--- src/rtl/alu_pkg.sv ---
// Shared encodings for the multi-cycle ALU: opcodes, FSM states and NZCV bit positions.
package alu_pkg;

   localparam logic [4:0] OP_ADDR = 5'b01000;
   localparam logic [4:0] OP_ADDI = 5'b01001;
   localparam logic [4:0] OP_SUBR = 5'b01010;
   localparam logic [4:0] OP_SUBI = 5'b01011;
   localparam logic [4:0] OP_MASR = 5'b01100;
   localparam logic [4:0] OP_MASI = 5'b01101;
   localparam logic [4:0] OP_LSL  = 5'b11000;
   localparam logic [4:0] OP_LSR  = 5'b11010;
   localparam logic [4:0] OP_ASR  = 5'b11011;

   typedef enum logic {
      ST_IDLE = 1'b0,
      ST_MUL  = 1'b1
   } state_t;

   localparam int FLAG_V = 0;
   localparam int FLAG_C = 1;
   localparam int FLAG_Z = 2;
   localparam int FLAG_N = 3;

endpackage

--- src/rtl/alu_mc_mul_iter.sv ---
// Radix-2 shift-add multiplier, one multiplier bit per step, LSB first; keeps the low WIDTH bits.
module mul_iter #(
   parameter int WIDTH = 16,
   parameter int CNT_W = $clog2(WIDTH + 1)
) (
   input  logic             clk,
   input  logic             reset_n,
   input  logic             load,
   input  logic             step,
   input  logic [WIDTH-1:0] mcand,
   input  logic [WIDTH-1:0] mplier,
   output logic             last,
   output logic [WIDTH-1:0] prod
);

   logic [WIDTH-1:0] mcand_sh;
   logic [WIDTH-1:0] mplier_sh;
   logic [WIDTH-1:0] acc;
   logic [CNT_W-1:0] cnt;

   // prod is the accumulator after the current step, so on the last step it is the full product
   assign prod = acc + (mplier_sh[0] ? mcand_sh : '0);
   assign last = (cnt == CNT_W'(1));

   always_ff @(posedge clk or negedge reset_n) begin
      if (!reset_n) begin
         cnt <= '0;
      end else if (load) begin
         cnt <= CNT_W'(WIDTH);
      end else if (step && (cnt != '0)) begin
         cnt <= cnt - CNT_W'(1);
      end
   end

   always_ff @(posedge clk) begin
      if (load) begin
         mcand_sh  <= mcand;
         mplier_sh <= mplier;
         acc       <= '0;
      end else if (step) begin
         acc       <= prod;
         mcand_sh  <= mcand_sh << 1;
         mplier_sh <= mplier_sh >> 1;
      end
   end

endmodule

--- src/rtl/alu_mc.sv ---
// Multi-cycle datapath ALU: single-cycle ADD/SUB/shifts, iterative MAS, registered NZCV and a start/done handshake.
module alu_mc
   import alu_pkg::*;
#(
   parameter int WIDTH = 16
) (
   input  logic             clk,
   input  logic             reset_n,
   input  logic             start,
   input  logic [4:0]       op,
   input  logic [WIDTH-1:0] rd_data,
   input  logic [WIDTH-1:0] rs_data,
   input  logic [WIDTH-1:0] rm_data,
   input  logic [WIDTH-1:0] imm,
   output logic             busy,
   output logic             done,
   output logic [WIDTH-1:0] result,
   output logic             flag_z,
   output logic             flag_n,
   output logic             flag_c,
   output logic             flag_v,
   output logic             illegal
);

   localparam int CNT_W = $clog2(WIDTH + 1);

   state_t           state;
   logic [3:0]       nzcv;
   logic [WIDTH-1:0] addend;
   logic [WIDTH-1:0] operand2;
   logic [WIDTH:0]   sum_ext;
   logic [WIDTH:0]   diff_ext;
   logic [WIDTH-1:0] sc_res;
   logic             sc_c;
   logic             sc_v;
   logic             sc_ill;
   logic             is_mas;
   logic             mul_load;
   logic             mul_last;
   logic [WIDTH-1:0] mul_prod;

   function automatic logic [3:0] pack_nzcv(input logic [WIDTH-1:0] r, input logic c, input logic v);
      logic [3:0] f;
      f         = '0;
      f[FLAG_N] = r[WIDTH-1];
      f[FLAG_Z] = (r == '0);
      f[FLAG_C] = c;
      f[FLAG_V] = v;
      return f;
   endfunction

   assign is_mas   = (op == OP_MASR) || (op == OP_MASI);
   assign mul_load = (state == ST_IDLE) && start && is_mas;

   always_comb begin
      operand2 = op[0] ? imm : rm_data;
      sum_ext  = {1'b0, rs_data} + {1'b0, operand2};
      diff_ext = {1'b0, rs_data} - {1'b0, operand2};
      sc_res   = '0;
      sc_c     = 1'b0;
      sc_v     = 1'b0;
      sc_ill   = 1'b0;
      case (op)
         OP_ADDR, OP_ADDI: begin
            sc_res = sum_ext[WIDTH-1:0];
            sc_c   = sum_ext[WIDTH];
            sc_v   = (rs_data[WIDTH-1] == operand2[WIDTH-1]) && (sum_ext[WIDTH-1] != rs_data[WIDTH-1]);
         end
         OP_SUBR, OP_SUBI: begin
            // carry means "no borrow", i.e. Rs >= operand unsigned
            sc_res = diff_ext[WIDTH-1:0];
            sc_c   = ~diff_ext[WIDTH];
            sc_v   = (rs_data[WIDTH-1] != operand2[WIDTH-1]) && (diff_ext[WIDTH-1] != rs_data[WIDTH-1]);
         end
         OP_MASR, OP_MASI: begin
            sc_ill = 1'b0;
         end
         OP_LSL: begin
            sc_res = {rs_data[WIDTH-2:0], 1'b0};
            sc_c   = rs_data[WIDTH-1];
         end
         OP_LSR: begin
            sc_res = {1'b0, rs_data[WIDTH-1:1]};
            sc_c   = rs_data[0];
         end
         OP_ASR: begin
            sc_res = {rs_data[WIDTH-1], rs_data[WIDTH-1:1]};
            sc_c   = rs_data[0];
         end
         default: sc_ill = 1'b1;
      endcase
   end

   mul_iter #(
      .WIDTH(WIDTH),
      .CNT_W(CNT_W)
   ) u_mul (
      .clk    (clk),
      .reset_n(reset_n),
      .load   (mul_load),
      .step   (state == ST_MUL),
      .mcand  (rd_data),
      .mplier (rs_data),
      .last   (mul_last),
      .prod   (mul_prod)
   );

   always_ff @(posedge clk) begin
      if (mul_load) begin
         addend <= operand2;
      end
   end

   always_ff @(posedge clk or negedge reset_n) begin
      if (!reset_n) begin
         state   <= ST_IDLE;
         busy    <= 1'b0;
         done    <= 1'b0;
         result  <= '0;
         nzcv    <= '0;
         illegal <= 1'b0;
      end else begin
         done <= 1'b0;
         unique case (state)
            ST_IDLE: begin
               if (start && is_mas) begin
                  state <= ST_MUL;
                  busy  <= 1'b1;
               end else if (start) begin
                  done    <= 1'b1;
                  result  <= sc_res;
                  nzcv    <= pack_nzcv(sc_res, sc_c, sc_v);
                  illegal <= sc_ill;
               end
            end
            ST_MUL: begin
               if (mul_last) begin
                  state   <= ST_IDLE;
                  busy    <= 1'b0;
                  done    <= 1'b1;
                  result  <= mul_prod + addend;
                  nzcv    <= pack_nzcv(mul_prod + addend, 1'b0, 1'b0);
                  illegal <= 1'b0;
               end
            end
         endcase
      end
   end

   assign flag_n = nzcv[FLAG_N];
   assign flag_z = nzcv[FLAG_Z];
   assign flag_c = nzcv[FLAG_C];
   assign flag_v = nzcv[FLAG_V];

endmodule

--- config.mk ---
export PLATFORM = asap7
export DESIGN_NAME = alu_mc
export DESIGN_NICKNAME = d
export VERILOG_FILES = /design/src/rtl/alu_pkg.sv /design/src/rtl/alu_mc_mul_iter.sv /design/src/rtl/alu_mc.sv
export SDC_FILE = /design/constraint.sdc
export NUM_CORES = 1
export LEC_CHECK = 0
export BUFFER_PORTS_ARGS = -buffer_cell BUFx2_ASAP7_75t_R
export CAP_MARGIN = 25
export CORE_ASPECT_RATIO = 0.8
export CORE_MARGIN = 0.5
export CORE_UTILIZATION = 57
export CORNER = BC
export DETAILED_ROUTE_END_ITERATION = 6
export MAX_ROUTING_LAYER = M5
export PLACE_DENSITY = 0.84
export SYNTH_ARGS = -nofsm -noshare
export SYNTH_HDL_FRONTEND = slang
export SYNTH_HIERARCHICAL = 1
export SYNTH_MINIMUM_KEEP_SIZE = 0
export SYNTH_SLANG_ARGS = --single-unit
--- constraint.sdc ---
# times in ps, capacitances in fF
create_clock -name clk -period 725 [get_ports clk]
set_input_delay 217.5 -clock clk [delete_from_list [all_inputs] [get_ports clk]]
set_output_delay 217.5 -clock clk [all_outputs]
set_load 10 [all_outputs]
# Word-level counts from Yosys, hierarchy flattened

Index checks and enable logic that the tools add are counted.

Register bits: 93
Word-level logic and storage cells: 87

Add/subtract/negate cells: 5
Eq/ne operators: 18
Multiplexer cells: 33
Bitwise operators: 2
Reduce and logical (&&, ||, !) cells: 18

Operators by type and width:

| cell                | count |
|---|---|
| $mux 16             | 9 |
| $pmux 16 s5         | 1 |
| $add 16x16->16      | 2 |
| $logic_not 16->1    | 2 |
| $pmux 16 s2         | 1 |
| $eq 5x4->1 const B  | 6 |
| $add 16x16->17      | 1 |
| $sub 16x16->17      | 1 |
| $eq 5x5->1 const B  | 3 |
| $mux 4              | 3 |
| $mux 1              | 10 |
| $mux 5              | 2 |
| $pmux 1 s2          | 5 |
| $reduce_or 9->1     | 1 |
| $pmux 4 s2          | 1 |
| $logic_and 1x1->1   | 6 |
| $reduce_or 2->1     | 3 |
| $eq 5x1->1 const B  | 1 |
| $reduce_bool 5->1   | 1 |
| $sub 5x1->5 const B | 1 |
| $ne 2x1->1 const B  | 2 |
| $ne 2x2->1 const B  | 2 |
| $pmux 1 s4          | 1 |
| $reduce_bool 2->1   | 2 |
| 6 further kinds     | 9 |

# Logic depth before layout (Yosys ltp)

Gate-level depths: netlist (run 1).

Depth after elaboration: 8
Mapped depth: 24

# By module

The synthesis (run 1) kept the hierarchy.

By module, submodules not included:

| module   | instances | cells each | area an instance (µm²) |
|---|---|---|---|
| alu_mc   | 1         | 652        | 77.391 |
| mul_iter | 1         | 540        | 66.047 |

# Worst setup path after synthesis (run 1)

OpenSTA, ideal clock, no wires.

Path type: input -> register
Start: input op[0]
End: register nzcv[2]
Library setup time: 14.5 ps
Arrival: 546.2 ps
Path slack: 164.3 ps
Stages on the path: 17
Path buffers: 2
Path through: BUFx6f BUFx6f AND2x4 AO21x2 AO22x2 OA21x2 AO211x2 AO221x1 AO31x2 MAJx2 OAI21x1 FAx1 AO221x1 AO21x1 NOR2x1 AND5x1 OR3x2

Word-level cells in the longest chain between the ends: 7

RTL lines:

| element                                      | RTL line                   | RTL |
|---|---|---|
| start: declaration                           | alu_mc.sv:10               | `input logic [4:0] op,` |
| $mux 16 / $eq 5x4->1 (equally long branches) | alu_mc.sv:56, alu_mc.sv:63 |  |
| $sub 16x16->17 (tied with other cells)       | alu_mc.sv:58               | `diff_ext = {1'b0, rs_data} - {1'b0, operand2};` |
| $pmux 16 s5                                  | alu_mc.sv:63               | `case (op)` |
| $logic_not 16->1                             | alu_mc.sv:46               | `f[FLAG_Z] = (r == '0);` |
| $mux 4                                       | alu_mc.sv:129              | `end else if (start) begin` |
| $mux 4                                       | alu_mc.sv:126              | `if (start && is_mas) begin` |
| $pmux 4 s2                                   | alu_mc.sv:124              | `unique case (state)` |
| end signal: assignment                       | alu_mc.sv:132              | `nzcv <= pack_nzcv(sc_res, sc_c, sc_v);` |
| end signal: assignment                       | alu_mc.sv:142              | `nzcv <= pack_nzcv(mul_prod + addend, 1'b0, 1'b0);` |
| end: declaration                             | alu_mc.sv:28               | `logic [3:0] nzcv;` |

Parallel ways exist; a longest one is shown, timed or not. The select of a mux whose other input is x is not followed.
A chain may end at the register's enable or synchronous reset.

# Worst setup path after layout (run 1)

Start: input op[0]
End: register nzcv[2]

Word-level cells in the longest chain between the ends: 7

RTL lines:

| element                                                 | RTL line                   | RTL |
|---|---|---|
| $mux 16 *                                               | alu_mc.sv:56               | `operand2 = op[0] ? imm : rm_data;` |
| via operand2[1]                                         | alu_mc.sv:30               | `logic [WIDTH-1:0] operand2;` |
| $sub 16x16->17 / $add 16x16->17 (equally long branches) | alu_mc.sv:58, alu_mc.sv:57 |  |
| $pmux 16 s5 *                                           | alu_mc.sv:63               |  |
| $logic_not 16->1 *                                      | alu_mc.sv:46               |  |
| $mux 4 *                                                | alu_mc.sv:129              |  |
| $mux 4 *                                                | alu_mc.sv:126              |  |
| $pmux 4 s2 *                                            | alu_mc.sv:124              |  |

Mark *: on every way through the listed nets, which the timed path passes. The rest lies on a longest branch. The select of a mux whose other input is x is not followed.

==> metrics.md, run 1 <==
| Metric | Value |
|---|---|
| Max FO, Critical Path | 29 |
| GR Overflow Total | 0 |
| Leak | 93.2 nW |
| GRT Overall Usage | 0.171 |
| H-tree levels | 3 |
| TritonCTS buffer count | 9 |
| Ys async rst share | 0.304 |
| Worst Max-Slew Pin Slew | 223 ps |
| Final ANT Viol Nets | 0 |
| Via count | roughly 11k |
| DR pass1 iterations | 4 |
| Status | complete, no violations |
| Drt drc | 0 |
| GP Congestion | 0.691 |
| IO buf count | 94 |
| Worst-case clock buffer depth | 2 |
| FF+latch count, synth | just over 90 |
| Sequential-to-total area share from yosys stat | 0.204 |
| Nets | 1,314 |
| Util after Layout | 0.603 |
| Simple-Gate Fraction of Synth Area | 0.238 |
| Critical Path AT | 613 ps |
| # IOs | 95 |
| Synth Area per Inst | between 0.1 and 0.15 um^2 |
| Critical-path top delay cell | BUFx2 |
| RSZ-0062 raised after global routing | no |
| Mapped Cells | 1,192 |
| Post-DP Area | 147 um^2 |
| Overall Power | ~2.6 mW |
| Height of the die | ~15 um |
| XOR/XNOR Fraction of Synth Area | 0.0980 |
| DRT Wirelength | 3080 um |
| Vias per inst | between 8 and 9 |
| F_max | about 1.7 GHz |
| Fin crit period | 575 ps |
| Die area | 285 um^2 |
| Final TNS setup | 0 ps |
| Worst Setup End Kind | flop |
| Hold Path Class | flop to flop |
| Setup slack at placement | about 100 ps |
| M2 wire length | ~1200 um |
| Clock latency on the worst-skew pair | ~50 ps |
| Critical Path Max Stage Delay | around 41 ps |
| Synth top area cells | DFFHQNx1 (13%), DFFASRHQNx1 (7.4%), XNOR2x2 (7.3%), AO21x1 (6.4%), OA211x2 (4.6%) |
| Initial core utilization | 0.579 |
| Critical R2R Launch | u_mul/mplier_sh[0] |
| Ys flop type | DFFHQNx1 |
| End of the worst register-to-register path | nzcv[2] |
| Clock Sinks | 92 |
| Die width | 18.7 um |
| Clk root buf | BUFx4 |
| Adder-cell share of the synthesized area | 0.0470 |
| Number of diodes | 0 |
| Yosys warns | 33 |
| Required @ worst endpoint | 763 ps |
| Yosys cell types | 53 |
| Post-CTS setup buffer count | 0 |
| Worst Skew | a little under 4 ps |
| WL M3 | 1410 um |
| Core ar. | ~250 um^2 |
| Compound-Gate Fraction of Synth Area | 0.321 |
| Slew Limit Fails | 0 |
| Crit path max-delay family | compound AO/OA/AOI/OAI gates |
| Yosys top cell by area | DFFHQNx1 |
| Setup violations, final | 0 |
| Rel. slew slack | 0.303 |
| Pwr per Cell Area | 17,600 nW/um^2 |
| Uppermost layer routed | M5 |
| Crit path from | op[0] |
| Worst VDD drop | approximately 0.0068 V |
| Hold_buf cts | 0 |
| Max-Cap Viols | 0 |
| CP Cell Sequence | BUFx2 -> INVx5 -> AO21x1 -> AO22x2 -> OA21x2 -> AO211x2 -> AO221x1 -> AO31x2 -> MAJx2 -> OAI21x1 -> FAx1 -> AO221x1 -> AO21x1 -> NOR2x1 -> AND5x1 -> OR3x2 |
| Vias in the first global route | around 10k |
| R2r setup slk | 200 ps |
| CTS resizes | 0 |
| Largest family of logic cells by synthesized area | compound AO/OA/AOI/OAI gates |
| Final instance area | between 100 and 150 um^2 |
| WHS Path Cells | 1 |
| CP bufs+invs | 2 |
| Tcrit/Tclk final | 0.794 |
| Drt wl/cell | around 2.3 um |
| Worst-path clk slew | between 20 and 25 ps |
| Worst hold endpoint | result[6] |
| Post-synth top area share | 0.130 |
| DP HPWL | roughly 2400 um |
| Filler Cell Count | 1,292 |
| Startpoint types | input pin |
| Area growth, synth to finish | 4.28% |
| Core Rows | 52 |
| First-pass GRT wire length | around 4900 um |
| Setup ws final | between 100 and 150 ps |
| CTS tree | built |
| Largest net degree at the start of global routing | 61 |
| Reg2reg path depth | 17 |
| Hold violation count in the final report | 0 |
| Post-synth design cell area | about 140 um^2 |
| Layout cell share with drive strength beyond 1 | 0.412 |
| CP Class | input pin to flop |
| Hold path startpoint | result[6] |
| M4 wire len | roughly 450 um |
| Initial drt markers | 290 |
## synth_stat cells (42+ instances only)
library cell,instances
AND2x2,71
AO21x1,105
BUFx2,71
DFFHQNx1,64
INVx1,117
MAJx2,42
NAND2x1,68
NOR2x1,52
OA211x2,57
OA21x2,54
OR2x2,49
OR3x1,43
XNOR2x2,65
## how the worst max path moves through the flow
stage | to | slack [ps] | depth (start not counted)
after floorplan | nzcv[2] | 164 | 17
after CTS | nzcv[2] | 157 | 16
final | nzcv[2] | 150 | 16
after global placement | nzcv[2] | 107 | 16
after global routing | nzcv[2] | 144 | 16
after detailed placement | nzcv[2] | 103 | 16
## area by class of cell
cell class              count  area, um^2  share of cell area
multi-input cells         888         101               0.675
clock inverters             5        1.05             0.00702
tie cells                  28        1.22             0.00819
repair buffers             99        7.29              0.0487
well taps                 104        3.03              0.0203
flip-flops and latches     92        29.3               0.196
clock buffers              11        1.43             0.00955
inverters                 118        5.23              0.0350
## cells in the final DEF (no fill, tap or decap), types with 6 or more instances in the layout
cell type    instances
INVx1              116
AO21x1             105
BUFx2               95
AND2x2              71
NAND2x1             68
XNOR2x2             65
DFFHQNx1            63
OA211x2             57
OA21x2              54
NOR2x1              52
OR2x2               49
OR3x1               43
MAJx2               42
AND3x1              33
DFFASRHQNx1         28
TIEHIx1             28
AOI21x1             26
OAI21x1             26
AO221x1             16
AO22x1              16
XOR2x2              15
AND5x1              14
AOI211x1            13
OR4x1               12
AND4x1              11
AO211x2              9
AO32x1               9
AOI22x1              9
BUFx4                9
OR5x1                9
AOI221x1             8
XNOR2x1              6
AO31x2               6
FAx1                 6
OA31x2               6
## report_power, final
group          total (mW)  leakage (nW)  switching, mW  internal [mW]
logic                2.02          78.9          0.964           1.06
clock network       0.138          1.71         0.0803         0.0574
registers           0.482          12.6          0.141          0.342
total                2.64          93.2           1.18           1.45
## registers in the layout, summed over array words and instances, names as in the netlist, 3 cells and up
register and cells:
addend 16, u_mul/cnt 5, u_mul/acc 16, u_mul/mcand_sh 16, nzcv 3, u_mul/mplier_sh 16
result 16
## kinds of logic after synthesis
family / after synthesis
AND/OR/NAND/NOR: 372
other: 2
AO/OA/AOI/OAI: 381
adder cells (fa/ha/maj): 48
XOR/XNOR: 87
flip-flops: 92
buffers and inverters: 210
## metal layers
| layer | global-route usage | up-vias |
|---|---|---|
| M5 | 0.0181 | 0 |
| M4 | 0.0348 | 77 |
| M3 | 0.249 | 839 |
| M2 | 0.339 | 6135 |
| M7 | - | - |
| M1 | - | 4242 |
| M6 | - | 0 |
## worst register-to-register path: cells and delay by family (launching register included)
kind	cells	stage delay, ps
AO/OA/AOI/OAI	5	100
XOR/XNOR	1	22
adder cells (fa/ha/maj)	2	42
buffers and inverters	1	35
flip-flops	1	52
AND/OR/NAND/NOR	8	261
## metrics by stage
step / hold WS (ps) / std cells
finish: 41.3 / 1345
global placement: 39.6 / 1329
CTS: 40.8 / 1345
floorplan: 37.3 / 1218
detailed placement: 40.4 / 1329
global route: 41.7 / 1345
(Power assumes the default switching activity.)
==> inputs of run 2 (changes only) <==
Settings changed: ABC_AREA set to 1.
Clock period 725 ps to 540 ps, I/O delays scaled along.
==> run 2 against run 1 <==
Net effect:
- worst setup slack got worse by 65 ps
- first-iteration DRC count decreased by 14%
- synthesized cell count increased by 9.1%
- routed wire length decreased by 1.5%
- largest power group unchanged
- highest routed layer unchanged
==> metrics.md, run 2 <==
| Metric | Value |
|---|---|
| Max FO, Critical Path | 11 (-62%) |
| Startpoint types | flop |
| Via count | 11.0k (-2.4%) |
| Top-count cell post-synth | INVx1 |
| DR pass1 iterations | 4 (unchanged) |
| Critical-path top delay cell | DFFHQNx1 |
| Hold_buf cts | 0 (unchanged) |
| Worst-path clk slew | 23 ps (about the same) |
| Most common cell after layout, fill and taps aside | INVx1 |
| Switching power | 0.873 mW (-26%) |
| Critical path depth | 21 (+5) |
| Post-synth top area share | 0.129 (-0.00111) |
| GR Overflow Total | 0 (unchanged) |
| Synth top area cells | DFFHQNx1 (13%), OAI21x1 (11%), NOR2x1 (8.8%), NAND2x1 (8.7%), AOI21x1 (8.1%) |
| Tcrit/Tclk final | 0.844 |
| Clk root buf | BUFx4 |
| Final TNS setup | 0 ps (unchanged) |
| Number of diodes | 0 (unchanged) |
| CP Cell Sequence | BUFx3 -> NOR2x2 -> XOR2x2 -> INVx1 -> NAND2x1 -> NOR2x1 -> AO21x1 -> XOR2x2 -> INVx1 -> OR2x2 -> NAND2x1 -> NOR2x1 -> AO21x1 -> AOI21x1 -> XOR2x2 -> NAND2x1 -> NOR3x1 -> NAND2x1 -> NOR3x1 -> AOI21x1 -> AOI21x1 |
| Hold violation count in the final report | 0 (unchanged) |
| Hold path startpoint | addend[0] |
| RSZ-0062 raised after global routing | no |
| Worst VDD drop | 0.00330 V (-51%) |
| Worst Skew | 4.36 ps (+0.499 ps) |
| Initial drt markers | 248 (-14%) |
| GRT Overall Usage | 0.169 (-0.00225) |
| Final ANT Viol Nets | 0 (unchanged) |
| Core ar. | 249 um^2 (+0.61%) |
| Yosys warns | 33 (unchanged) |
| FF+latch count, synth | 92 (unchanged) |
| Seq pwr share | 0.277 (+0.094) |
| Critical Path Max Stage Delay | 72 ps (+31 ps) |
| Yosys cell types | 43 (-19%) |
| Clock power frac | 0.094 (+0.042) |
| Vias in the first global route | 9,761 (-2.3%) |
| CP bufs+invs | 3 (+1) |
| Vias per inst | 7.32 (-13%) |
| Most used cell, CP | NAND2x1 |
| Height of the die | 15.3 um (+0.41%) |
| Leak | 93.8 nW (+0.56%) |
| Util after Layout | 0.620 (+0.0166) |
| Core Rows | 52 (unchanged) |
| First-pass GRT wire length | 4830 um (-0.66%) |
| Reg2reg path depth | 21 (+4) |
| Comb pwr share | 0.629 (-0.136) |
| Worst Setup End Kind | flop |
| Status | complete, no violations |
| Critical Path AT | 501 ps (-112 ps) |
| Clock latency on the worst-skew pair | 51 ps (about the same) |
| Final instance area | 155 um^2 (+3.4%) |
| Mapped Cells | 1,301 (+9.1%) |
| DP HPWL | 2570 um (+9.5%) |
| Drt drc | 0 (unchanged) |
| Largest net degree at the start of global routing | 73 (+20%) |
| Yosys top cell by area | DFFHQNx1 |
| Drt wl/cell | 2.02 um (-12%) |
| Internal | 0.953 mW (-34%) |
| CTS tree | built |
| Fin crit period | approximately 460 ps |
| Die area | 287 um^2 (+0.82%) |
| CP Class | flop to flop |
| F_max | 2.19 GHz |
| Rel. slew slack | 0.674 (+0.370) |
| R2r setup slk | 84 ps (-116 ps) |
| Die width | 18.8 um (+0.41%) |
| Pwr per Cell Area | 11,800 nW/um^2 (-33%) |
| Ys flop type | DFFHQNx1 |
| Required @ worst endpoint | 585 ps (-178 ps) |
| H-tree levels | 3 (unchanged) |
| Max-Cap Viols | 0 (unchanged) |
| IO buf count | 94 (unchanged) |
| Crit path from | u_mul/mplier_sh[0] |
| Clock Sinks | 92 (unchanged) |
| # IOs | 95 (unchanged) |
| Critical R2R Launch | u_mul/mplier_sh[0] |
| Setup violations, final | 0 (unchanged) |
| Initial core utilization | 0.580 (+0.00145) |
| DRT Wirelength | 3040 um (-1.5%) |
| Slew Limit Fails | 0 (unchanged) |
| Post-DP Area | 153 um^2 (+3.7%) |
| Ys async rst share | 0.304 (unchanged) |
| Area growth, synth to finish | 6.88% |
| CTS resizes | 0 (unchanged) |
| Crit path max-delay family | simple AND/OR/NAND/NOR gates |
| Commonest cells post-synth | INVx1 (249), NOR2x1 (145), NAND2x1 (144) |
| WHS Path Cells | 1 (unchanged) |
| TritonCTS buffer count | 9 (unchanged) |
| Layout cell share with drive strength beyond 1 | 0.236 (-0.176) |
| Sw Ratio | 0.478 (+0.0294) |
| Nets | 1,475 (+12%) |
| GP Congestion | 0.672 (-2.8%) |
| Hold Path Class | flop to flop |
| Commonest non-fill, non-tap cells in the layout | INVx1 (249), NOR2x1 (145), NAND2x1 (144) |
| Worst Max-Slew Pin Slew | 104 ps (-119 ps) |
| Post-CTS setup buffer count | 0 (unchanged) |
| Synth Area per Inst | 0.111 um^2 (-7.6%) |
| Post-synth design cell area | 145 um^2 (+0.86%) |
| Sequential-to-total area share from yosys stat | 0.202 (-0.00175) |
| Worst-case clock buffer depth | 2 (unchanged) |
[run 2: routing by layer]
layer / GRT usage / wire length (um) / up-vias
M2: 0.342 / 1210 / 5903
M3: 0.239 / 1350 / 747
M7: - / 0 / -
M6: - / 0 / 0
M5: 0.0160 / 45 / 0
M4: 0.0359 / 426 / 55
M1: - / - / 4322
[run 2: cell families after synthesis]
family | synth area share
AND/OR/NAND/NOR | 0.294
AO/OA/AOI/OAI | 0.308
buffers and inverters | 0.109
flip-flops | 0.202
XOR/XNOR | 0.0690
adder cells (fa/ha/maj) | 0.0166
other | 0.000605
[run 2: worst paths after layout]
kind | endpoint
min in group asynchronous | u_mul/cnt[0]
hold / removal | addend[0]
setup reg to reg | nzcv[2]
max in group asynchronous | result[4]
hold reg to reg | addend[0]
setup / recovery | nzcv[2]
[run 2: power groups by stage]
stage               clock, mW  combinational, mW  sequential (mW)
global route            0.179               1.19            0.512
detailed placement          0               1.14            0.516
floorplan                   0               1.03            0.505
CTS                     0.172               1.15            0.506
finish                  0.172               1.15            0.506
global placement            0               1.13            0.516
[run 2: worst register-to-register path, delay by kind of cell (launching register included)]
kind / cells / stage delay, ps
AOI/OAI and AO/OA: 5 / 80
xor gates and xnor gates: 3 / 88
buffers and inverters: 3 / 64
DFF: 1 / 72
and+or+nand+nor: 10 / 147
[run 2: cell type report]
cell class | instances | area, um^2
Sequential cell | 92 | 29.3
Tie cell | 28 | 1.22
Inverter | 259 | 11.5
Tap cell | 104 | 3.03
Clock inverter | 6 | 0.744
Fill cell | 1361 | 94.8
Clock buffer | 10 | 1.36
Timing Repair Buffer | 103 | 7.76
Multi-Input combinational cell | 904 | 99.7
[run 2: through the flow]
stage	power, mW	instances	hold slack, ps	setup slack [ps]
6_report	1.83	1506	38.9	84.0
5_1_grt	1.88	1506	39.6	73.4
4_1_cts	1.82	1506	38.7	86.9
3_5_place_dp	1.66	1490	38.3	45.4
3_3_place_gp	1.64	1490	38.0	52.1
2_1_floorplan	1.54	1327	36.6	110
==> inputs of run 3 (changes only) <==
Settings changed: CORE_UTILIZATION 57 to 56, PLACE_DENSITY 0.84 to 0.86.
Clock period 540 ps to 415 ps, I/O delays scaled along.
==> run 3 against run 2 <==
Net effect:
- count of clock-buffer cells in the layout did not move
- sequential power is 30% higher
- sequential cell count did not move
- hold slack lost 0.97 ps
- register-to-register slack worse by 74 ps
- sequential share of layout area down 0.71 points
- final area is 3.9% higher
- die area increased by 1.7%
==> metrics.md, run 3 (synthesis gave the netlist of run 2 again) <==
| Metric | Value |
|---|---|
| H-tree levels | 3 (unchanged) |
| Largest net degree at the start of global routing | 48 (-34%) |
| Tcrit/Tclk final | 0.977 (+0.132) |
| Vias per inst | 7.20 (-1.7%) |
| Slew Limit Fails | 0 (unchanged) |
| Final TNS setup | 0 ps (unchanged) |
| Area growth, synth to finish | 11.1% |
| Worst Max-Slew Pin Slew | 125 ps (+20.7 ps) |
| Final ANT Viol Nets | 0 (unchanged) |
| Via count | 11.3k (+2.8%) |
| GRT M4 Usage | 0.0381 (+0.00213) |
| F_max | 2.47 GHz (+12%) |
| Status | complete, no violations |
| Die area | 292 um^2 (+1.7%) |
| GR Overflow Total | 0 (unchanged) |
| Height of the die | 15.4 um (+0.83%) |
| CTS tree | built |
| Drt drc | 0 (unchanged) |
| Vias in the first global route | 10.4k (+6.5%) |
| Drt wl/cell | 2.03 um (+0.56%) |
| TritonCTS buffer count | 9 (unchanged) |
| Startpoint types | flop |
| GP Congestion | 0.690 (+2.8%) |
| GR peak layer | M2 |
| Worst Setup End Kind | flop |
| Leak | 99.4 nW (+6.0%) |
| Setup violations, final | 0 (unchanged) |
| DR pass1 iterations | 4 (unchanged) |
| Commonest non-fill, non-tap cells in the layout | INVx1 (249), NOR2x1 (144), NAND2x1 (143) |
| Util after Layout | 0.626 (+0.00650) |
| Worst VDD drop | 0.00472 V (+43%) |
| Fin crit period | 405 ps (-50.6 ps) |
| DP HPWL | 2720 um (+5.5%) |
| Hold violation count in the final report | 0 (unchanged) |
| Core Rows | 53 (+1.9%) |
| Initial core utilization | 0.564 (-0.0161) |
| M2 global-route usage | 0.338 (-0.00371) |
| Nets | 1,541 (+4.5%) |
| Rel. slew slack | 0.609 (-0.0647) |
| # IOs | 95 (unchanged) |
| Required @ worst endpoint | 453 ps (-132 ps) |
| GRT Overall Usage | 0.178 (+0.00866) |
| Layout cell share with drive strength beyond 1 | 0.272 (+0.0364) |
| Clock latency on the worst-skew pair | 52 ps (+2 ps) |
| Worst-path clk slew | 23 ps (about the same) |
| Hold Path Class | flop to flop |
| Worst-case clock buffer depth | 2 (unchanged) |
| Max-Cap Viols | 0 (unchanged) |
| Core ar. | 257 um^2 (+2.9%) |
| Initial drt markers | 260 (+4.8%) |
| IO buf count | 94 (unchanged) |
| Clock Sinks | 92 (unchanged) |
| Number of diodes | 0 (unchanged) |
| DRT Wirelength | 3190 um (+5.1%) |
| Max FO, Critical Path | 6 (-5) |
| Clk root buf | BUFx4 |
| Pwr per Cell Area | 15,000 nW/um^2 (+27%) |
| Worst Skew | 4.58 ps (+0.220 ps) |
| Die width | 19.0 um (+0.84%) |
| CP Class | flop to flop |
| First-pass GRT wire length | 5060 um (+4.8%) |
| M3 Use GR | 0.270 (+0.0306) |
| Critical Path AT | 443 ps (-58 ps) |
| Hold_buf cts | 0 (unchanged) |
| Most common cell after layout, fill and taps aside | INVx1 |
[run 3: layout make-up]
cell class	count	area, um^2
inverter	259	11.5
tie	28	1.22
clock buffer	10	1.04
sequential	92	29.3
clock inverter	6	0.802
timing repair buffer	169	13.9
tap	106	3.09
fill	1298	95.8
multi-input combinational	904	99.8
[run 3: worst paths after layout]
check	slack (ps)	depth (start not counted)	start	endpoint
min in group asynchronous	84	1	reset_n	result[8]
max in group asynchronous	307	1	reset_n	u_mul/cnt[3]
worst min register to register	38	1	addend[0]	addend[0]
worst max register to register	10	21	u_mul/mplier_sh[0]	nzcv[2]
worst max-delay path	10	21	u_mul/mplier_sh[0]	nzcv[2]
worst min-delay path	38	1	addend[0]	addend[0]
[run 3: per-layer routing]
| metal | wire length [um] | up-vias |
|---|---|---|
| M1 | - | 4455 |
| M2 | 1190 | 6038 |
| M3 | 1510 | 768 |
| M4 | 449 | 72 |
| M5 | 40 | 0 |
| M6 | 0 | 0 |
| M7 | 0 | - |
[run 3: stage by stage]
step	worst slack (ps)	std cells	hold slack, ps	instance area (um^2)	power (mW)
final	9.66	1574	37.9	161	2.41
after global routing	-0.296	1574	40.0	161	2.49
after CTS	4.19	1569	38.2	160	2.39
after detailed placement	-0.310	1553	38.0	158	2.20
after global placement	4.46	1553	37.6	158	2.18
after floorplan	4.73	1327	36.6	146	2.00
[run 3: repair_timing]
item | in CTS | in global routing
setup buffers | 0 | 4
resized for setup | 0 | 7
endpoints found under the setup margin | 0 | 2
[run 3: worst max-delay path: stages (launching register included)]
cell      delay, ps
DFFHQNx2         54
BUFx6f           21
NOR2x2           10
XOR2x2           31
INVx1             9
NAND2x1          16
NOR2x1           14
AO21x1           18
XOR2x2           28
INVx1            10
OR2x2            19
NAND2x1          15
NOR2x1           13
AO21x1           21
AOI21x1          19
XOR2x2           32
NAND2x1           8
NOR3x1           11
NAND2x1           9
NOR3x1           11
AOI21x1           9
AOI21x1           9
[run 3: where the power goes]
group / leakage [nW] / switching (mW) / internal (mW) / total (mW)
Sequential: 13.3 / 0.0995 / 0.558 / 0.657
Combinational: 84.8 / 0.927 / 0.629 / 1.56
Clock: 1.23 / 0.131 / 0.0694 / 0.200
